The PDK used here is IHP SG13G2 with a modified .lib file: the timing, capacitance and power values were changed, while the .lef, .gds and wire RC files are unchanged. All results below are for the modified .lib, and differ from what the original PDK gives.

**src/rtl/stopwatch_bcd.sv**
```systemverilog
// stopwatch_bcd: four-digit BCD stopwatch (SS.hh, 00.00 - 59.99).
// A prescaler divides clk down to the count tick. The four BCD digits
// increment as a cascade on every tick while running. Start/stop and
// clear arrive as single-cycle pulses.
//
// Optional feature macro: LAP_HOLD_EN
//   defined   - a display register sits between the counter and the digit
//               outputs, and lap pulses freeze/unfreeze the shown value.
//   undefined - lap is ignored, held is tied low, and the digits are the
//               counter registers themselves.

module stopwatch_bcd #(
  parameter int unsigned CLK_HZ  = 100_000_000,
  parameter int unsigned TICK_HZ = 100
) (
  input  logic       clk,
  input  logic       reset_n,
  input  logic       start_stop,
  input  logic       clear,
  input  logic       lap,
  output logic [3:0] digit0,
  output logic [3:0] digit1,
  output logic [3:0] digit2,
  output logic [3:0] digit3,
  output logic       running,
  output logic       overflow,
  output logic       held
);

  // Prescaler geometry. DIV is expected to be >= 2.
  localparam int unsigned DIV  = CLK_HZ / TICK_HZ;
  localparam int unsigned PW   = (DIV > 1) ? $clog2(DIV) : 1;
  localparam logic [PW-1:0] PRESC_LAST = PW'(DIV - 1);

  typedef enum logic [1:0] {
    IDLE  = 2'd0,
    RUN   = 2'd1,
    PAUSE = 2'd2
  } state_t;

  state_t        state_q, state_d;
  logic [PW-1:0] presc_q, presc_d;
  logic [15:0]   count_q, count_d;   // {tens_s, units_s, tenths, hundredths}
  logic [3:0]    at_max;             // per-digit "would roll over on carry"
  logic          tick;
  logic          wrap;
  logic          overflow_q, overflow_d;
  logic          running_q;

  // Tick fires on the last prescaler phase while running; the counter
  // increments and the prescaler wraps on the same edge.
  assign tick = (state_q == RUN) && (presc_q == PRESC_LAST);

  // A full wrap happens only when every digit is at its maximum (59.99).
  assign wrap = tick && (&at_max);

  // Run-state register.
  always_ff @(posedge clk) begin
    if (!reset_n) begin
      state_q <= IDLE;
    end else begin
      state_q <= state_d;
    end
  end

  // Next-state logic: clear dominates, start_stop toggles run/pause.
  always_comb begin
    state_d = state_q;
    if (clear) begin
      state_d = IDLE;
    end else if (start_stop) begin
      unique case (state_q)
        IDLE:    state_d = RUN;
        RUN:     state_d = PAUSE;
        PAUSE:   state_d = RUN;
        default: state_d = IDLE;
      endcase
    end
  end

  // Prescaler next value: advances only in RUN, holds its phase in PAUSE.
  always_comb begin
    presc_d = presc_q;
    if (clear) begin
      presc_d = '0;
    end else if (state_q == RUN) begin
      if (presc_q == PRESC_LAST) begin
        presc_d = '0;
      end else begin
        presc_d = presc_q + PW'(1);
      end
    end
  end

  // Prescaler register.
  always_ff @(posedge clk) begin
    if (!reset_n) begin
      presc_q <= '0;
    end else begin
      presc_q <= presc_d;
    end
  end

  // Cascaded BCD counter. Each digit rolls over when it sees a carry while
  // at its maximum (9, or 5 for the seconds-tens digit). Using >= for the
  // maximum test means an out-of-range value can never persist past a carry.
  genvar gi;
  generate
    for (gi = 0; gi < 4; gi++) begin : g_digit
      localparam logic [3:0] MAX_VAL = (gi == 3) ? 4'd5 : 4'd9;
      logic carry_in;
      logic [3:0] cur;

      assign cur        = count_q[gi*4 +: 4];
      assign at_max[gi] = (cur >= MAX_VAL);

      if (gi == 0) begin : g_first
        assign carry_in = tick;
      end else begin : g_rest
        assign carry_in = tick & (&at_max[gi-1:0]);
      end

      assign count_d[gi*4 +: 4] = clear    ? 4'd0 :
                                  !carry_in ? cur  :
                                  at_max[gi] ? 4'd0 : cur + 4'd1;
    end
  endgenerate

  // Counter register.
  always_ff @(posedge clk) begin
    if (!reset_n) begin
      count_q <= '0;
    end else begin
      count_q <= count_d;
    end
  end

  // Sticky overflow: set by the 59.99 -> 00.00 wrap, dropped only by clear.
  always_comb begin
    overflow_d = overflow_q;
    if (clear) begin
      overflow_d = 1'b0;
    end else if (wrap) begin
      overflow_d = 1'b1;
    end
  end

  // Status registers; running mirrors the next state so it is registered.
  always_ff @(posedge clk) begin
    if (!reset_n) begin
      overflow_q <= 1'b0;
      running_q  <= 1'b0;
    end else begin
      overflow_q <= overflow_d;
      running_q  <= (state_d == RUN);
    end
  end

  assign running  = running_q;
  assign overflow = overflow_q;

`ifdef LAP_HOLD_EN
  logic        held_q, held_d;
  logic [15:0] disp_q, disp_d;

  // Display capture: follows the counter's next value unless frozen. A lap
  // that freezes captures the current (pre-increment) count; a lap that
  // unfreezes resumes tracking on the same edge.
  always_comb begin
    held_d = held_q;
    disp_d = count_d;
    if (clear) begin
      held_d = 1'b0;
    end else if (lap && (state_q != IDLE)) begin
      if (!held_q) begin
        held_d = 1'b1;
        disp_d = count_q;
      end else begin
        held_d = 1'b0;
      end
    end else if (held_q) begin
      disp_d = disp_q;
    end
  end

  // Display and hold-flag registers.
  always_ff @(posedge clk) begin
    if (!reset_n) begin
      held_q <= 1'b0;
      disp_q <= '0;
    end else begin
      held_q <= held_d;
      disp_q <= disp_d;
    end
  end

  assign held   = held_q;
  assign digit0 = disp_q[3:0];
  assign digit1 = disp_q[7:4];
  assign digit2 = disp_q[11:8];
  assign digit3 = disp_q[15:12];
`else
  logic unused_lap;

  assign unused_lap = lap;
  assign held       = 1'b0;
  assign digit0     = count_q[3:0];
  assign digit1     = count_q[7:4];
  assign digit2     = count_q[11:8];
  assign digit3     = count_q[15:12];
`endif

endmodule

```
**config.mk**
```make
export PLATFORM = ihp-sg13g2
export DESIGN_NAME = stopwatch_bcd
export DESIGN_NICKNAME = d
export VERILOG_FILES = /design/src/rtl/stopwatch_bcd.sv
export SDC_FILE = /design/constraint.sdc
export NUM_CORES = 1
export LEC_CHECK = 0
export BUFFER_PORTS_ARGS = -buffer_cell sg13g2_buf_2
export CAP_MARGIN = 20
export CORE_ASPECT_RATIO = 1.25
export CORE_UTILIZATION = 30
export DETAILED_ROUTE_END_ITERATION = 12
export LIB_FILES = /design/modified/sg13g2_stdcell_typ_1p20V_25C.lib
export SLEW_MARGIN = 30
export SYNTH_ARGS = -nofsm -noshare
export SYNTH_HDL_FRONTEND = slang
export SYNTH_SLANG_ARGS = --single-unit
```
**constraint.sdc**
```tcl
create_clock -name clk -period 2.8 [get_ports clk]
set_clock_uncertainty 0.2 [all_clocks]
set_input_delay 0 -clock clk [delete_from_list [all_inputs] [get_ports clk]]
set_output_delay 0 -clock clk [all_outputs]
set_load 0.02 [all_outputs]
```
**ihp-sg13g2_excerpts/config.mk**
```make
# From ihp-sg13g2/config.mk (excerpt)
# The design's config.mk overrides what is set with ?=.
export DONT_USE_CELLS += \
sg13g2_lgcp_1 \
sg13g2_sighold \
sg13g2_slgcp_1 \
sg13g2_dfrbp_2
export MIN_ROUTING_LAYER    ?= Metal2
export MAX_ROUTING_LAYER    ?= Metal5
```
**ihp-sg13g2_excerpts/tech.lef**
```lef
# From ihp-sg13g2/lef/sg13g2_tech.lef (excerpt)
LAYER Metal1
  TYPE ROUTING ;
  DIRECTION HORIZONTAL ;
  PITCH 0.42 ;
  WIDTH 0.16 ;
END Metal1
LAYER Metal2
  TYPE ROUTING ;
  DIRECTION VERTICAL ;
  PITCH 0.48 ;
  WIDTH 0.20 ;
END Metal2
LAYER Metal3
  TYPE ROUTING ;
  DIRECTION HORIZONTAL ;
  PITCH 0.42 ;
  WIDTH 0.20 ;
END Metal3
LAYER Metal4
  TYPE ROUTING ;
  DIRECTION VERTICAL ;
  PITCH 0.48 ;
  WIDTH 0.20 ;
END Metal4
LAYER Metal5
  TYPE ROUTING ;
  DIRECTION HORIZONTAL ;
  PITCH 0.42 ;
  WIDTH 0.20 ;
END Metal5
# From ihp-sg13g2/lef/sg13g2_stdcell.lef (excerpt)
SITE CoreSite
  CLASS CORE ;
  SIZE 0.48 BY 3.78 ;
END CoreSite
```
**ihp-sg13g2_excerpts/setRC.tcl**
```tcl
# From ihp-sg13g2/setRC.tcl (excerpt)
# kohm/um and pF/um, for estimates until the routed wires are extracted.
set_layer_rc -layer Metal2 -resistance 2.53519E-03 -capacitance 1.69121E-04
set_layer_rc -layer Metal3 -resistance 1.54329E-03 -capacitance 1.82832E-04
set_layer_rc -layer Metal4 -resistance 6.31424E-04 -capacitance 1.66454E-04
set_layer_rc -layer Metal5 -resistance 6.84051E-04 -capacitance 8.57431E-05
set_wire_rc -signal -resistance 2.07259E-03 -capacitance 1.73072E-04
set_wire_rc -clock -resistance 2.48603E-03 -capacitance 1.44812E-04
```
**ihp-sg13g2_excerpts/modified/cells.lib**
```liberty
/* modified .lib: these are not the original PDK's values */
/* Excerpt of the modified library that the flow read. Cells: for some kinds of gate, the type with
   the most instances after synthesis of the first run. It also covers part of the worst setup path
   after synthesis of the first run. Some of that path's arcs have their delay table, with only the
   index points near the path's slews and loads. The other tables are samples, cut to their first
   index points. Other cells, attributes and tables are omitted. */
/* /design/modified/sg13g2_stdcell_typ_1p20V_25C.lib (modified) */
library (sg13g2_stdcell_typ_1p20V_25C) {
  delay_model : table_lookup;
  capacitive_load_unit (1,pf);
  leakage_power_unit : "1pW";
  time_unit : "1ns";
  voltage_unit : "1V";
  nom_voltage : 1.2;
  power_lut_template (POWER_7x7ds1) {
    variable_1 : input_transition_time;
    variable_2 : total_output_net_capacitance;
  }
  lu_table_template (TIMING_DELAY_7x7ds1) {
    variable_1 : input_net_transition;
    variable_2 : total_output_net_capacitance;
  }
  power_lut_template (passive_POWER_7x1ds1) {
    variable_1 : input_transition_time;
  }
  cell (sg13g2_a21oi_1) {
    area : 9.072;
    cell_leakage_power : 122.49;
    pin (Y) {
      direction : "output";
      function : "!((A1*A2)+B1)";
      timing () {
        related_pin : "A1";
        timing_sense : negative_unate;
        timing_type : combinational;
        cell_rise (TIMING_DELAY_7x7ds1) {
          index_1 ("0.0186, 0.0966, 0.174");
          index_2 ("0.001, 0.0234");
          values ( \
            "0.0478484, 0.182277", \
            "0.0741008, 0.215385", \
            "0.0884713, 0.243221" \
          );
        }
      }
    }
    pin (A1) {
      direction : "input";
      capacitance : 0.00247141;
    }
    pin (A2) {
      direction : "input";
      capacitance : 0.00250058;
    }
    pin (B1) {
      direction : "input";
      capacitance : 0.0023602;
    }
  }
  cell (sg13g2_and2_1) {
    area : 9.072;
    cell_leakage_power : 85.3182;
    pin (X) {
      direction : "output";
      function : "(A*B)";
      timing () {
        related_pin : "A";
        timing_sense : positive_unate;
        timing_type : combinational;
        cell_rise (TIMING_DELAY_7x7ds1) {
          index_1 ("0.0186, 0.0966");
          index_2 ("0.001, 0.0234, 0.039");
          values ( \
            "0.0908276, 0.185062, 0.244935", \
            "0.134927, 0.230496, 0.290265" \
          );
        }
      }
    }
    pin (A) {
      direction : "input";
      capacitance : 0.00261884;
    }
    pin (B) {
      direction : "input";
      capacitance : 0.0026122;
    }
  }
  cell (sg13g2_buf_1) {
    area : 7.2576;
    cell_leakage_power : 103.698;
    pin (X) {
      direction : "output";
      function : "A";
    }
    pin (A) {
      direction : "input";
      capacitance : 0.00258026;
    }
  }
  cell (sg13g2_buf_4) {
    area : 14.5152;
    pin (X) {
      direction : "output";
      function : "A";
      timing () {
        related_pin : "A";
        timing_sense : positive_unate;
        timing_type : combinational;
        cell_fall (TIMING_DELAY_7x7ds1) {
          index_1 ("0.0186, 0.0966, 0.174");
          index_2 ("0.001, 0.0936");
          values ( \
            "0.0936669, 0.189969", \
            "0.149768, 0.247583", \
            "0.186787, 0.287731" \
          );
        }
      }
    }
    pin (A) {
      direction : "input";
      capacitance : 0.00422045;
    }
  }
  cell (sg13g2_dfrbpq_1) {
    area : 48.9888;
    cell_leakage_power : 398.202;
    pin (Q) {
      direction : "output";
      function : "IQ";
      timing () {
        related_pin : "CLK";
        timing_sense : non_unate;
        timing_type : rising_edge;
        cell_rise (TIMING_DELAY_7x7ds1) {
          index_1 ("0.0186, 0.0966");
          index_2 ("0.001, 0.0234");
          values ( \
            "0.186011, 0.263652", \
            "0.230721, 0.309045" \
          );
        }
      }
    }
    pin (CLK) {
      direction : "input";
      capacitance : 0.00229883;
      internal_power () {
        rise_power (passive_POWER_7x1ds1) {
          index_1 ("0.0186, 0.0966");
          values ( \
            "0.0148027, 0.0142851" \
          );
        }
      }
    }
    pin (D) {
      direction : "input";
      capacitance : 0.00117828;
    }
    pin (RESET_B) {
      direction : "input";
      capacitance : 0.00422193;
    }
    ff (IQ,IQN) {
      clear : "RESET_B'";
      clocked_on : "CLK";
      next_state : "D";
    }
  }
  cell (sg13g2_inv_1) {
    area : 5.4432;
    cell_leakage_power : 64.8933;
    pin (Y) {
      direction : "output";
      function : "!(A)";
      timing () {
        related_pin : "A";
        timing_sense : negative_unate;
        timing_type : combinational;
        cell_rise (TIMING_DELAY_7x7ds1) {
          index_1 ("0.0186, 0.0966, 0.174");
          index_2 ("0.001, 0.0234, 0.039");
          values ( \
            "0.0353713, 0.146023, 0.220396", \
            "0.0685134, 0.219092, 0.296428", \
            "0.08507, 0.276972, 0.363328" \
          );
        }
      }
    }
    pin (A) {
      direction : "input";
      capacitance : 0.00332624;
    }
  }
  cell (sg13g2_nand3_1) {
    area : 9.072;
    cell_leakage_power : 81.0819;
    pin (Y) {
      direction : "output";
      function : "!(A*B*C)";
      internal_power () {
        related_pin : "C";
        rise_power (POWER_7x7ds1) {
          index_1 ("0.0186, 0.0966");
          index_2 ("0.001, 0.0234, 0.039");
          values ( \
            "0.00274748, 0.0027614, 0.00271512", \
            "0.00249945, 0.00263676, 0.00262998" \
          );
        }
      }
    }
    pin (A) {
      direction : "input";
      capacitance : 0.0024766;
    }
    pin (B) {
      direction : "input";
      capacitance : 0.00258816;
    }
    pin (C) {
      direction : "input";
      capacitance : 0.00256209;
    }
  }
  cell (sg13g2_nand4_1) {
    area : 10.8864;
    pin (Y) {
      direction : "output";
      function : "!(A*B*C*D)";
      timing () {
        related_pin : "D";
        timing_sense : negative_unate;
        timing_type : combinational;
        cell_fall (TIMING_DELAY_7x7ds1) {
          index_1 ("0.0966, 0.174");
          index_2 ("0.001, 0.0234, 0.039");
          values ( \
            "0.139256, 0.371181, 0.528506", \
            "0.16192, 0.401198, 0.559212" \
          );
        }
      }
    }
    pin (A) {
      direction : "input";
      capacitance : 0.00246909;
    }
    pin (B) {
      direction : "input";
      capacitance : 0.00258889;
    }
    pin (C) {
      direction : "input";
      capacitance : 0.002605;
    }
    pin (D) {
      direction : "input";
      capacitance : 0.00257943;
    }
  }
  cell (sg13g2_nor2_1) {
    area : 7.2576;
    cell_leakage_power : 82.0943;
    pin (Y) {
      direction : "output";
      function : "!(A+B)";
      internal_power () {
        related_pin : "B";
        rise_power (POWER_7x7ds1) {
          index_1 ("0.0186, 0.0966");
          index_2 ("0.001, 0.0234, 0.039");
          values ( \
            "0.00165321, 0.00196243, 0.00196429", \
            "0.00159147, 0.00177497, 0.00180125" \
          );
        }
      }
    }
    pin (A) {
      direction : "input";
      capacitance : 0.00237173;
    }
    pin (B) {
      direction : "input";
      capacitance : 0.00227687;
    }
  }
  cell (sg13g2_nor2b_2) {
    area : 12.7008;
    pin (Y) {
      direction : "output";
      function : "!(A+!B_N)";
      timing () {
        related_pin : "B_N";
        timing_sense : positive_unate;
        timing_type : combinational;
        cell_rise (TIMING_DELAY_7x7ds1) {
          index_1 ("0.0186, 0.0966, 0.174");
          index_2 ("0.001, 0.0468");
          values ( \
            "0.0785573, 0.213982", \
            "0.116584, 0.252127", \
            "0.14183, 0.278166" \
          );
        }
      }
    }
    pin (A) {
      direction : "input";
      capacitance : 0.00442389;
    }
    pin (B_N) {
      direction : "input";
      capacitance : 0.00209077;
    }
  }
  cell (sg13g2_o21ai_1) {
    area : 9.072;
    cell_leakage_power : 82.316;
    pin (Y) {
      direction : "output";
      function : "!((A1+A2)*B1)";
      timing () {
        related_pin : "A1";
        timing_sense : negative_unate;
        timing_type : combinational;
        cell_rise (TIMING_DELAY_7x7ds1) {
          index_1 ("0.0186, 0.0966");
          index_2 ("0.001, 0.0234");
          values ( \
            "0.0949149, 0.31755", \
            "0.135395, 0.363565" \
          );
        }
      }
    }
    pin (A1) {
      direction : "input";
      capacitance : 0.00313554;
    }
    pin (A2) {
      direction : "input";
      capacitance : 0.00310676;
    }
    pin (B1) {
      direction : "input";
      capacitance : 0.00298496;
    }
  }
  cell (sg13g2_or4_1) {
    area : 14.5152;
    cell_leakage_power : 106.734;
    pin (X) {
      direction : "output";
      function : "(A+B+C+D)";
      timing () {
        related_pin : "A";
        timing_sense : positive_unate;
        timing_type : combinational;
        cell_fall (TIMING_DELAY_7x7ds1) {
          index_1 ("0.0186, 0.0966, 0.174");
          index_2 ("0.001, 0.0234, 0.039");
          values ( \
            "0.333522, 0.489193, 0.562695", \
            "0.380393, 0.536026, 0.610816", \
            "0.414204, 0.570958, 0.645118" \
          );
        }
      }
    }
    pin (A) {
      direction : "input";
      capacitance : 0.00217379;
    }
    pin (B) {
      direction : "input";
      capacitance : 0.00209761;
    }
    pin (C) {
      direction : "input";
      capacitance : 0.00207009;
    }
    pin (D) {
      direction : "input";
      capacitance : 0.00200112;
    }
  }
  cell (sg13g2_tiehi) {
    area : 7.2576;
    cell_leakage_power : 69.6793;
    pin (L_HI) {
      direction : "output";
      function : "1";
    }
  }
  cell (sg13g2_xor2_1) {
    area : 14.5152;
    cell_leakage_power : 140.461;
    pin (X) {
      direction : "output";
      function : "(A^B)";
      timing () {
        related_pin : "A";
        timing_sense : non_unate;
        timing_type : combinational;
        cell_rise (TIMING_DELAY_7x7ds1) {
          index_1 ("0.0186, 0.0966");
          index_2 ("0.001, 0.0234");
          values ( \
            "0.0622498, 0.202107", \
            "0.09258, 0.237193" \
          );
        }
      }
    }
    pin (A) {
      direction : "input";
      capacitance : 0.00672197;
    }
    pin (B) {
      direction : "input";
      capacitance : 0.00600866;
    }
  }
}
```
(results with the modified .lib)
* After elaboration in Yosys (flattened, before gate mapping)
Cells that the tools add are included.
** Word-level totals
- Bits in registers :: 40
- Input bits :: 5
- Output and inout bits :: 19
- Logic and storage cells :: 41
** Operators by class
- Add/subtract/negate cells :: 5
- Magnitude comparators :: 4
- Equality and inequality tests :: 4
- Mux-type cells :: 8
- Bitwise operators :: 4
- Reduce and logical (&&, ||, !) cells :: 8
** Operators with widths (number)
- 20-bit by 1-bit adder with 20-bit output (second input constant) :: 1
- 20-bit == test (second input constant) :: 1
- 20-bit 2-to-1 mux :: 1
- 4-bit by 1-bit adder with 4-bit output (second input constant) :: 4
- 4-bit 2-to-1 mux :: 4
- 4-bit greater-or-equal comparator (second input constant) :: 3
- 2-bit by 1-bit == test with 1-bit output (second input constant) :: 2
- 4-bit by 3-bit greater-or-equal comparator with 1-bit output (second input constant) :: 1
- 2-bit 2-to-1 mux :: 2
- 2-bit case mux with 2 select lines :: 1
- 4-bit AND reduction :: 1
- 2-bit OR reduction :: 2
- 1-bit AND :: 3
- 3-bit AND reduction :: 1
- 2-bit == test (second input constant) :: 1
- 1-bit logical AND :: 2
- 2-bit zero test :: 1
- 2-bit AND reduction :: 1
- 1-bit NOT :: 1

* Depth between registers and ports, before layout
Gate-level depths: netlist of the first run.
- Word-level depth :: 6
- Gate-level depth with buffers :: 7
- Depth with buffers taken out :: 5

* Worst setup path before layout of the first run
No wires, ideal clock.
- Path type :: register to register
- From :: register state_q[0]
- To :: register count_q[1]
- Library setup time :: 0.149 ns
- Data arrival time :: 1.624 ns
- Data required time :: 2.451 ns
- Path slack :: 0.827 ns
- Cell stages (with the launch flop) :: 8
- Buffers on the path :: 2
- Period minus slack after synthesis :: 1.973 ns
- Path through :: dfrbpq_1 nor2b_2 nand4_1 buf_4 or4_1 buf_4 or4_1 nand3_1
** On the way
- Cells in the longest elaborated chain, start to end :: 2
** Ends and longest elaborated chain
- from (decl) :: line 41 : state_t state_q, state_d;
- from (signal assigned) :: line 62 : state_q <= state_d;
- 2-bit by 1-bit == test with 1-bit output :: line 52 : assign tick = (state_q == RUN) && (presc_q == PRESC_LAST);
- 1-bit logical AND :: line 52
- to (signal assigned) :: line 134 : count_q <= count_d;
- to (decl) :: line 43 : logic [15:0] count_q, count_d;
No other way between the ends.
A chain may end at the register's enable or synchronous reset.

* Final worst setup path of the first run
- From :: input clear
- To :: register state_q[0]
** On the way
- Cells in the longest elaborated chain, start to end :: 1
** Ends and longest elaborated chain
- from (decl) :: line 19 : input logic clear,
- 2-bit 2-to-1 mux :: line 69 : if (clear) begin
No other way between the ends.

* Use of the excerpt's cells after synthesis of the first run
** Cells by type
- dfrbpq_1 :: number 39, total area 1910.6 µm²
- nor2_1 :: number 32, total area 232.2 µm²
- nand3_1 :: number 26, total area 235.9 µm²
- nand4_1 :: number 16, total area 174.2 µm²
- inv_1 :: number 13, total area 70.8 µm²
- a21oi_1 :: number 11, total area 99.8 µm²
- xor2_1 :: number 10, total area 145.2 µm²
- buf_1 :: number 9, total area 65.3 µm²
- o21ai_1 :: number 8, total area 72.6 µm²
- or4_1 :: number 5, total area 72.6 µm²
- and2_1 :: number 4, total area 36.3 µm²
- buf_4 :: number 2, total area 29.0 µm²
- nor2b_2 :: number 1, total area 12.7 µm²
- tiehi :: number 1, total area 7.3 µm²
- types not in the excerpt (16) :: number 67, total area 676.7 µm²
- total :: number 244, total area 3841.0 µm²

* Slew, load and delay along the worst setup path after synthesis of the first run
No wires, ideal clock.
** Launch
- Path type :: register to register
- Clock arrival at the launching flip-flop :: 0.0000 ns
** Arc by arc
- dfrbpq_1 :: pins CLK to Q, edges rise to rise, input slew 0.0000 ns, load capacitance 0.0082 pF, arc delay 0.2003 ns
- nor2b_2 :: pins B_N to Y, edges rise to rise, input slew 0.0534 ns, load capacitance 0.0192 pF, arc delay 0.1494 ns
- nand4_1 :: pins D to Y, edges rise to fall, input slew 0.1011 ns, load capacitance 0.0040 pF, arc delay 0.1721 ns
- buf_4 :: pins A to X, edges fall to fall, input slew 0.1162 ns, load capacitance 0.0194 pF, arc delay 0.1788 ns
- or4_1 :: pins A to X, edges fall to fall, input slew 0.0497 ns, load capacitance 0.0040 pF, arc delay 0.3733 ns
- buf_4 :: pins A to X, edges fall to fall, input slew 0.0831 ns, load capacitance 0.0208 pF, arc delay 0.1609 ns
- or4_1 :: pins C to X, edges fall to fall, input slew 0.0492 ns, load capacitance 0.0025 pF, arc delay 0.3260 ns
- nand3_1 :: pins B to Y, edges fall to rise, input slew 0.0729 ns, load capacitance 0.0012 pF, arc delay 0.0630 ns
** End of the path
- Data arrival time :: 1.6239 ns
- Data required time :: 2.4505 ns
- Path slack :: 0.8266 ns

(results with the modified .lib)
==> impl_results.md, run 1 <==
- Synth Instances: roughly 240
- Skew-Pair Late Insertion Delay: between 300 and 400 ps
- Unrepaired setup endpoints after global routing: false
- Placed cell count: 302
- Die area: 22,000 sq um
- Data arrival, critical path: around 2300 ps
- Pre-CTS setup slack: roughly 530 ps
- Slowest-stage cell, CP: dlygate4sd3_1
- Combinational power share: about 2.1%
- Fin. Hold Viols: 0
- Largest family of logic cells by synthesized area: simple AND/OR/NAND/NOR gates
- Sw Ratio: approximately a tenth
- Port Buf Inserts: 20
- Final std cells w/o fill: between 300 and 400
- Worst IR Drop VDD: roughly 0.0028 V
- CTS buffer count: 9
- Worst-margin pin slew: ~430 ps
- I/O pin count: 24
- First drt pass iteration count: 4
- Slew Viols, Final: 0
- Num tapcells: 0
- Worst-path fanout max: 8
- GRT Util Overall: under 10%
- PostCTS Resize Cnt: 0
- Drc violations: 0
- Post-synthesis sequential area ratio: between 40% and 50%
- Final ANT Viol Nets: 0
- Post-synthesis mux area share: 0%
- CTS Root Cell: buf_4
- Synth top area cells: dfrbpq_1 50%, nand3_1 6.1%, nor2_1 6.0%, nand4_1 4.5%, xor2_1 3.8%
- CP endpoint kind: flop
- Fin worst setup slack: 497 ps
- Clock Power Share: 20.4%
- Period utilization: a little over 80%
- Xor and xnor area share after synthesis: under 10%
- Slowest stage delay, CP: roughly 700 ps
- Die Y: 162 microns
- Int Pwr: ~1.2 mW
- # diodes: 0
- CTS Hold Buffers Added: 4
- First-pass GRT wire length: 10,200 microns
- Fin nets: between 300 and 400
- Via density: around 5.8
- Peak Freq: 0.434 GHz
- Fillers: between 800 and 900
- Die W: ~140 microns
- Post CTS Setup Buffer Count: 0
- Largest area contributor in the netlist: dfrbpq_1
- Count leader, synth: dfrbpq_1
- Status: completed
- Largest net degree at the start of global routing: 9
- CTS tree: built
- Number of global-route vias before repair: 1,805
- Yosys top cell area share: between 40% and 50%
- Yosys warning total: 1
- Total Wirelength: 6170 microns
- #FFs+latches synth: 39
- Pwr Density: between 200 and 300 nW/um^2
- # Max-Cap Violations: 0
- CTS Sinks: 39
- Post-synthesis compound-gate area fraction: between 5 and 6%
- Crit start category: input port
- Worst slew margin: approximately 83%
- Setup TNS: 0 ps
- Sw Pwr: about 0.13 mW
- Fraction of layout cells with a size suffix above 1: about a tenth
- Post-synthesis simple-gate area fraction: roughly a third
- Area growth, synth to finish: 16.8%
- Worst path cell trace: dlygate4sd3_1 -> buf_2 -> nand2b_1 -> dlygate4sd3_1 -> buf_2 -> buf_1 -> buf_1 -> a21oi_1
- List of most frequent post-synthesis cells: 39 x dfrbpq_1, 32 x nor2_1, 26 x nand3_1
- Seq pwr share: slightly below 80%
- Avg WL per Cell: 19.5 microns
- Min Clock Period, post-route: approximately 2300 ps
- Max-fanout violation count: 0
- Worst-path clk slew: roughly 60 ps
- Dpl hpwl: 4620 microns
- Power, Total: between 1 and 1.5 mW
- Setup CP Type: in2reg
- Final core occ: a little over a third
- Initial antenna violation count: 0
- Mapped Area: between 3000 and 4000 sq um
- P_leak: between 600 and 700 nW
- H-tree depth: 3
- Main synth FF type: dfrbpq_1
- Mapped Avg Cell Area: about 16 sq um
- Grt ovf: 0
- Core area: 12,600 sq um
- Worst min path class: reg2reg
- Routability cong.: 0.445
- Initial DRC count: around 100
- Max Buffers Root-to-Sink: 2
- Setup violations, final: 0
- Cell variety after synth: 30
- Vias: 1,825
- FP Rows: 33
- Worst Path Required: between 2000 and 3000 ps
- Initial core utilization: between 30 and 40%
layer usage:
| layer | GRT usage [%] | wire length [microns] |
|---|---|---|
| Metal5 | 0 | 0 |
| Metal3 | 5.95 | 2520 |
| Metal2 | 11.0 | 3460 |
| Metal4 | 0.0825 | 191 |
state kept, by name (all words and copies together) (netlist names):
signal	flops
overflow	1
count_q	15
running	1
presc_q	20
state_q	2
logic make-up after synthesis:
| kind of cell | after synthesis |
|---|---|
| flops | 39 |
| buf+inv | 25 |
| simple gates | 137 |
| other cells | 2 |
| compound gates | 23 |
| xor+xnor | 18 |
area by class of cell:
class                   count  area [sq um]  area share, %
inverters                  13          70.8           1.58
repair buffers             35           328           7.32
multi-input cells         178          1740           38.8
tie cells                  41           298           6.63
flip-flops and latches     39          1910           42.6
clock buffers              10           138           3.07
critical path: cells and delay by family:
kind / cells / cell delay, ps
buffers and inverters: 6 / 2080
AND/OR/NAND/NOR: 1 / 160
AO/OA/AOI/OAI: 1 / 90
per-stage QoR:
step,hold WS (ps),area (sq um)
after floorplan,-82.1,4120
after global placement,59.6,4280
after detailed placement,69.5,4280
after CTS,164,4490
after global routing,178,4490
final,157,4490
layout by cell type, fill, tap and decap left out, drive strengths merged, types with 2 or more instances in the layout:
| cell type | instances |
|---|---|
| buf | 41 |
| dfrbpq | 39 |
| tiehi | 39 |
| nor2 | 32 |
| nand3 | 26 |
| nand2 | 17 |
| nand4 | 16 |
| inv | 13 |
| nor3 | 11 |
| a21oi | 11 |
| xor2 | 10 |
| nor4 | 9 |
| xnor2 | 8 |
| o21ai | 8 |
| nand2b | 6 |
| or4 | 5 |
| nor2b | 5 |
| and2 | 4 |
| dlygate4sd3 | 4 |
| or3 | 2 |
| or2 | 2 |
| a21o | 2 |
| tielo | 2 |
final timing paths:
| path | start | to | slack, ps | depth (start not counted) |
|---|---|---|---|---|
| setup reg to reg | state_q[0]$_SDFF_PN0_ | count_q[8]$_SDFFE_PP0P_ | 500 | 6 |
| setup / recovery | clear | state_q[0]$_SDFF_PN0_ | 500 | 8 |
| hold / removal | overflow$_SDFFE_PP0P_ | overflow$_SDFFE_PP0P_ | 160 | 1 |
| hold reg to reg | overflow$_SDFFE_PP0P_ | overflow$_SDFFE_PP0P_ | 160 | 1 |
power by group through the flow:
stage          sequential, mW  clock, mW  combinational, mW
2_1_floorplan            1.02          0             0.0154
3_3_place_gp             1.02          0             0.0218
3_5_place_dp             1.02          0             0.0221
4_1_cts                  1.00      0.276             0.0263
5_1_grt                  1.00      0.299             0.0310
6_report                 1.00      0.265             0.0269
Note: power is estimated with default switching activity, not from simulation.
==> run 2, diff against run 1 <==
ABC_AREA = 1   (was not set)
clock period = 2.3 ns   (was 2.8 ns; I/O delays follow)
(results with the modified .lib)
==> run 2 against run 1 <==
- via count is 14% lower
- clock power grew 20%
- power is 21% higher
- sequential share of layout area up 3.3 points
- critical path depth increased by 3
- die area down 6.5%
- synthesized cell count fell by 4.9%
- core utilization is 1.2 points higher
- count of clock-buffer cells in the layout unchanged
- routed wire length down 14%
- worst setup slack worse by 66 ps
==> impl_results.md, run 2 <==
- Status: completed
- Fillers: 731 (-12%)
- Worst IR Drop VDD: 0.00272 V (-2.9%)
- Int Pwr: 1.41 mW (+22%)
- Most common cell after layout, fill and taps aside: nor2_1
- Max-fanout violation count: 0 (unchanged)
- Worst path cell trace: inv_4 -> nor3_2 -> nand2_2 -> nor2b_2 -> nand2_2 -> nor2b_2 -> nand2_2 -> nor2_2 -> nand2_2 -> nand2_1 -> nor2_1
- Die area: 20,600 sq um (-6.5%)
- Fin worst setup slack: 430 ps (-66.4 ps)
- Hold Crit Depth: 2 (+1)
- Period utilization: 81.3%
- Sw Pwr: 0.157 mW (+17%)
- Worst min path class: reg2reg
- Min Clock Period, post-route: about 1900 ps
- Top Registers: presc_q: 20 flops, count_q: 15 flops, state_q: 2 flops
- Worst Path Required: 2340 ps (-480 ps)
- CP most frequent cell: nand2_2
- CTS Root Cell: buf_4
- GRT Util Overall: 3.93% (-0.20 points)
- Final ANT Viol Nets: 0 (unchanged)
- Setup TNS: 0 ps (unchanged)
- Drc violations: 0 (unchanged)
- # Max-Cap Violations: 0 (unchanged)
- Worst-margin pin slew: 266 ps (-162 ps)
- Fin nets: 310 (-3.7%)
- Area growth, synth to finish: 18.5%
- Worst Min Path Start: presc_q[4]$_SDFFE_PP0P_
- Grt ovf: 0 (unchanged)
- PostCTS Resize Cnt: 0 (unchanged)
- Initial antenna violation count: 0 (unchanged)
- Cell variety after synth: 28 (-6.7%)
- Largest area contributor in the netlist: dfrbpq_1
- Peak Freq: between 0.5 and 0.6 GHz
- Initial core utilization: 31.1% (+0.55 points)
- #FFs+latches synth: 39 (unchanged)
- Die Y: 156 microns (-3.4%)
- Skew-Pair Late Insertion Delay: 370 ps (about the same)
- # diodes: 0 (unchanged)
- Routability cong.: 0.438 (-1.5%)
- CTS buffer count: 9 (unchanged)
- I/O pin count: 24 (unchanged)
- Most frequent cells in the layout: 41 x nor2_1, 39 x dfrbpq_1, 39 x tiehi, 38 x nor3_1, 37 x inv_1
- Main synth FF type: dfrbpq_1
- Worst-path fanout max: 8 (unchanged)
- Unrepaired setup endpoints after global routing: false
- R2R Setup Slk: 430 ps (-70 ps)
- Number of global-route vias before repair: 1,577 (-13%)
- P_leak: 536 nW (-11%)
- Clock Power Share: 20.3% (about the same)
- Max Buffers Root-to-Sink: 2 (unchanged)
- First-pass GRT wire length: 8910 microns (-13%)
- Register Area: 1910 sq um (unchanged)
- Port Buf Inserts: 20 (unchanged)
- Multi-input gate area: 1300 sq um (-25%)
- Die W: 132 microns (-3.2%)
- Slowest-stage cell, CP: dfrbpq_1
- Worst Reg-to-Reg Cells: 11 (+5)
- Worst-path clk slew: 60 ps (about the same)
- Initial DRC count: 62 (-40%)
- Setup violations, final: 0 (unchanged)
- Total Wirelength: 5280 microns (-14%)
- Power, Total: 1.57 mW (+21%)
- Pwr Density: 377 nW/um^2 (+30%)
- First drt pass iteration count: 4 (unchanged)
- Synth top area cells: dfrbpq_1 54%, nor3_1 9.8%, nor2_1 8.5%, inv_1 5.7%, a21oi_1 3.4%
- Most flops, register: presc_q
- Max reg flops: 20 (unchanged)
- Synth Instances: 232 (-4.9%)
- FP Rows: 31 (-6.1%)
- Sw Ratio: 10.0% (-0.38 points)
- Via density: 5.15 (-11%)
- Worst slew margin: 89.4% (+6.4 points)
- Slowest stage delay, CP: 280 ps (-420 ps)
- Final std cells w/o fill: 304 (-3.8%)
- R2r endpoint: count_q[12]$_SDFFE_PP0P_
- Fin. Hold Viols: 0 (unchanged)
- CP endpoint kind: flop
- Combinational power share: 1.8% (-0.3 points)
- Largest net degree at the start of global routing: 9 (unchanged)
- H-tree depth: 3 (unchanged)
- Crit start category: flop
- Seq pwr share: 77.9% (+0.4 points)
- Setup CP Type: reg2reg
- Yosys top cell area share: 54.3% (+4.6 points)
- Placed cell count: 290 (-4.0%)
- Hold EP: presc_q[4]$_SDFFE_PP0P_
- Dpl hpwl: 4090 microns (-11%)
- Core area: 11,300 sq um (-10%)
- Reg2reg start: state_q[0]$_SDFF_PN0_
- Vias: 1,565 (-14%)
- Slew Viols, Final: 0 (unchanged)
- Num tapcells: 0 (unchanged)
- Mapped Area: 3520 sq um (-8.5%)
- Pre-CTS setup slack: 413 ps (-117 ps)
- Data arrival, critical path: 1910 ps (-420 ps)
- Mapped Avg Cell Area: 15.2 sq um (-3.7%)
- CTS Sinks: 39 (unchanged)
- Count leader, synth: nor2_1
- CTS tree: built
- Avg WL per Cell: 17.4 microns (-11%)
- Yosys warning total: 1 (unchanged)
- Post-synthesis sequential area ratio: 54.3% (+4.6 points)
- Fraction of layout cells with a size suffix above 1: 15.1% (+5.0 points)
- List of most frequent post-synthesis cells: 41 x nor2_1, 39 x dfrbpq_1, 38 x nor3_1
-- run 2: worst max-delay path, delay by kind of cell, from the launching register on --
family / cells / cell delay [ps]
and+or+nand+nor: 10 / 1180
DFF: 1 / 280
buffers and inverters: 1 / 70
-- run 2: kinds of logic after synthesis --
logic type | count (synthesis) | share of synthesized area [%]
AND/OR/NAND/NOR | 124 | 30.9
flip-flops | 39 | 54.3
buffers and inverters | 46 | 8.15
AO/OA/AOI/OAI | 17 | 4.54
other | 2 | 0.413
XOR/XNOR | 4 | 1.65
-- run 2: layout make-up --
class                      instances  area share (%)
multi-input combinational        145            31.3
sequential                        39            45.8
inverter                          41            5.62
clock buffer                      10            3.31
tie                               41            7.14
timing repair buffer              28            6.79
-- run 2: power by group through the flow --
stage	registers [mW]	clock network [mW]	logic, mW
floorplan	1.25	0	0.0153
global placement	1.25	0	0.0227
detailed placement	1.25	0	0.0230
CTS	1.22	0.332	0.0275
global route	1.22	0.362	0.0323
finish	1.22	0.318	0.0281
-- run 2: worst max-delay path by stage --
stage / startpoint / endpoint / slack (ps) / depth (start not counted)
after floorplan: state_q[0]$_SDFF_PN0_ / count_q[12]$_SDFFE_PP0P_ / 670 / 12
after global placement: state_q[0]$_SDFF_PN0_ / count_q[12]$_SDFFE_PP0P_ / 440 / 11
after detailed placement: state_q[0]$_SDFF_PN0_ / count_q[12]$_SDFFE_PP0P_ / 410 / 11
after CTS: state_q[0]$_SDFF_PN0_ / count_q[12]$_SDFFE_PP0P_ / 400 / 11
after global routing: state_q[0]$_SDFF_PN0_ / presc_q[14]$_SDFFE_PP0P_ / 180 / 10
final: state_q[0]$_SDFF_PN0_ / count_q[12]$_SDFFE_PP0P_ / 430 / 11
-- run 2: per-layer routing --
metal / wire, microns / track usage (%) / vias to the layer above
Metal4: 74 / 0 / 0
Metal2: 3030 / 10.4 / 674
Metal1: - / - / 876
Metal5: 0 / 0 / -
Metal3: 2180 / 5.89 / 15
-- run 2: metrics by stage --
| stage | instance area, sq um | hold slack [ps] | utilization, % |
|---|---|---|---|
| after global placement | 3960 | 13.7 | 35.1 |
| final | 4170 | 150 | 36.9 |
| after floorplan | 3800 | -91.7 | - |
| after detailed placement | 3960 | 18.7 | 35.1 |
| after CTS | 4170 | 156 | 36.9 |
| after global routing | 4170 | 184 | 36.9 |
-- run 2: what timing repair did --
item,CTS,global route
setup buffers,0,0
setup endpoints to repair,0,0
hold buffers,4,0
endpoints found under the hold margin,9,0
==> run 3, diff against run 2 <==
clock period = 1.81 ns   (was 2.3 ns; I/O delays follow)
(results with the modified .lib)
==> run 3 against run 2 <==
- worst hold slack gained 2.0 ps
- sequential share of layout area shrank 2.8 points
- largest power group unchanged
- cell count grew 6.6%
- worst setup slack lost 360 ps
- combinational power grew 31%
- global-route usage is essentially flat
- sequential power grew 28%
- clock power grew 29%
- routed wire length grew 5.8%
- first-iteration DRC count grew 31%
- count of clock-buffer cells in the layout is the same
- non-clock buffer count grew 20
- largest cell class unchanged
==> impl_results.md, run 3 (synthesis results as in run 2) <==
- Die Y: 156 microns (unchanged)
- Max-fanout violation count: 0 (unchanged)
- Total stage count of the critical path: 10 (-1)
- Worst path cell trace: inv_4 -> nor3_2 -> nand3_1 -> nor4_2 -> nand2_2 -> nor2_2 -> nand2_2 -> inv_2 -> nor2_2 -> nor3_2
- Multi-input gate area: 1420 sq um (+9.2%)
- Data arrival, critical path: 1760 ps (-150 ps)
- Setup CP Type: reg2reg
- Initial core utilization: 31.1% (unchanged)
- Setup violations, final: 0 (unchanged)
- Status: completed
- Hold Crit Depth: 2 (unchanged)
- I/O pin count: 24 (unchanged)
- Most frequent cells in the layout: 39 x tiehi, 37 x dfrbpq_1, 32 x nor2_1, 31 x nor3_1, 30 x inv_1
- Worst IR Drop VDD: 0.00216 V (-21%)
- Worst-path clk slew: 70 ps (about the same)
- Worst min path class: reg2reg
- Top Registers: presc_q: 20 flops, count_q: 15 flops, state_q: 2 flops
- Worst Reg-to-Reg Cells: 10 (-1)
- Num tapcells: 0 (unchanged)
- Core area: 11,300 sq um (unchanged)
- Hold WS: 152 ps (+1.99 ps)
- Period utilization: 96.0% (+15 points)
- Reg2reg start: state_q[0]$_SDFF_PN0_
- Max Buffers Root-to-Sink: 2 (unchanged)
- Crit start category: flop
- CTS Sinks: 39 (unchanged)
- GRT Util Overall: 3.90% (-0.025 points)
- Via density: 4.96 (-3.7%)
- Number of global-route vias before repair: 1,519 (-3.7%)
- Fin nets: 330 (+6.5%)
- Routability cong.: 0.438 (unchanged)
- Slew Viols, Final: 0 (unchanged)
- Fin. Hold Viols: 0 (unchanged)
- Worst Path Required: 1840 ps (-500 ps)
- Worst-margin pin slew: 268 ps (+2.36 ps)
- Worst-path fanout max: 4 (-4)
- Die area: 20,600 sq um (unchanged)
- CTS Root Cell: buf_4
- R2R Setup Slk: 70 ps (-360 ps)
- Most flops, register: presc_q
- Area growth, synth to finish: 26.5%
- Initial antenna violation count: 0 (unchanged)
- H-tree depth: 3 (unchanged)
- # Max-Cap Violations: 0 (unchanged)
- CTS buffer count: 9 (unchanged)
- Register Area: 1910 sq um (+0.19%)
- Avg WL per Cell: 17.3 microns (-0.69%)
- P_leak: 515 nW (-3.9%)
- Grt ovf: 0 (unchanged)
- Setup TNS: 0 ps (unchanged)
- Worst Path Buf+Inv: 2 (+1)
- Max reg flops: 20 (unchanged)
- Worst Setup SP: state_q[0]$_SDFF_PN0_
- Slowest-stage cell, CP: dfrbpq_2
- Cell family with the largest share of critical-path delay: simple AND/OR/NAND/NOR gates
- CP endpoint kind: flop
- Pwr Density: 451 nW/um^2 (+20%)
- First drt pass iteration count: 4 (unchanged)
- CTS tree: built
- Final core occ: 39.3% (+2.5 points)
- Drc violations: 0 (unchanged)
- R2r endpoint: presc_q[18]$_SDFFE_PP0P_
- Skew-Pair Late Insertion Delay: 370 ps (about the same)
- Fillers: 725 (-0.82%)
- Peak Freq: 0.575 GHz (+7.6%)
- Port Buf Inserts: 20 (unchanged)
- Total Wirelength: 5590 microns (+5.8%)
- Vias: 1,606 (+2.6%)
- Final ANT Viol Nets: 0 (unchanged)
- Min Clock Period, post-route: 1740 ps (-132 ps)
- FP Rows: 31 (unchanged)
- Dpl hpwl: 4060 microns (-0.69%)
- CP endpoint: presc_q[18]$_SDFFE_PP0P_
- Worst slew margin: 89.3% (-0.094 points)
- Most common cell after layout, fill and taps aside: tiehi
- First-pass GRT wire length: 8810 microns (-1.1%)
- Unrepaired setup endpoints after global routing: true
- Largest net degree at the start of global routing: 9 (unchanged)
- Initial DRC count: 81 (+31%)
- # diodes: 0 (unchanged)
- Fraction of layout cells with a size suffix above 1: 24.4% (+9.3 points)
- Slowest stage delay, CP: 260 ps (-20 ps)
- Die W: 132 microns (unchanged)
run 3: changes by cell type in the layout (fill, tap and decap cells not counted), sizes merged:
cell	previous run	this run
buf	34	54
run 3: repair_timing:
action	in CTS	in global routing
setup endpoints to repair	2	22
endpoints found under the hold margin	21	0
resized for setup	2	30
pin swaps	2	9
setup buffers	5	11
hold buffers	4	0
run 3: how the worst min path moves through the flow:
stage / from / to / slack, ps
after global routing: presc_q[0]$_SDFFE_PP0P_ / presc_q[0]$_SDFFE_PP0P_ / 170
after CTS: presc_q[12]$_SDFFE_PP0P_ / presc_q[12]$_SDFFE_PP0P_ / 150
final: presc_q[0]$_SDFFE_PP0P_ / presc_q[0]$_SDFFE_PP0P_ / 150
after floorplan: clear / running$_SDFF_PN0_ / -90
after global placement: clear / running$_SDFF_PN0_ / 10
after detailed placement: clear / running$_SDFF_PN0_ / 10
run 3: final cells by class:
type	count	share of cell area [%]
flip-flops and latches	39	43.0
multi-input cells	145	32.0
repair buffers	48	9.59
tie cells	41	6.69
inverters	41	5.55
clock buffers	10	3.10
run 3: per-layer routing:
| layer | routed length (microns) | vias to the layer above | global-route usage [%] | part of all wire, % |
|---|---|---|---|---|
| Metal5 | 6 | - | 0 | 0.11 |
| Metal4 | 128 | 3 | 0 | 2.3 |
| Metal3 | 2230 | 38 | 5.89 | 40 |
| Metal2 | 3230 | 655 | 10.3 | 58 |
| Metal1 | - | 910 | - | - |
run 3: stage by stage:
step / area [sq um] / worst slack, ps / std cells / total power [mW]
after detailed placement: 4000 / 6.83 / 295 / 1.61
after global placement: 4000 / 101 / 295 / 1.61
after global routing: 4450 / -93.5 / 324 / 2.06
after CTS: 4240 / 20.6 / 314 / 2.02
after floorplan: 3800 / 183 / 271 / 1.60
final: 4450 / 72.0 / 324 / 2.00
run 3: report_power, final:
part / switching, mW / internal (mW)
sequential: 0.00136 / 1.55
clock: 0.183 / 0.228
combinational: 0.0229 / 0.0137
total: 0.207 / 1.80
run 3: tightest hold or removal path, stage by stage (launching register included):
cell	delay, ps
dfrbpq_1	240
a21oi_1	50
nor3_1	40
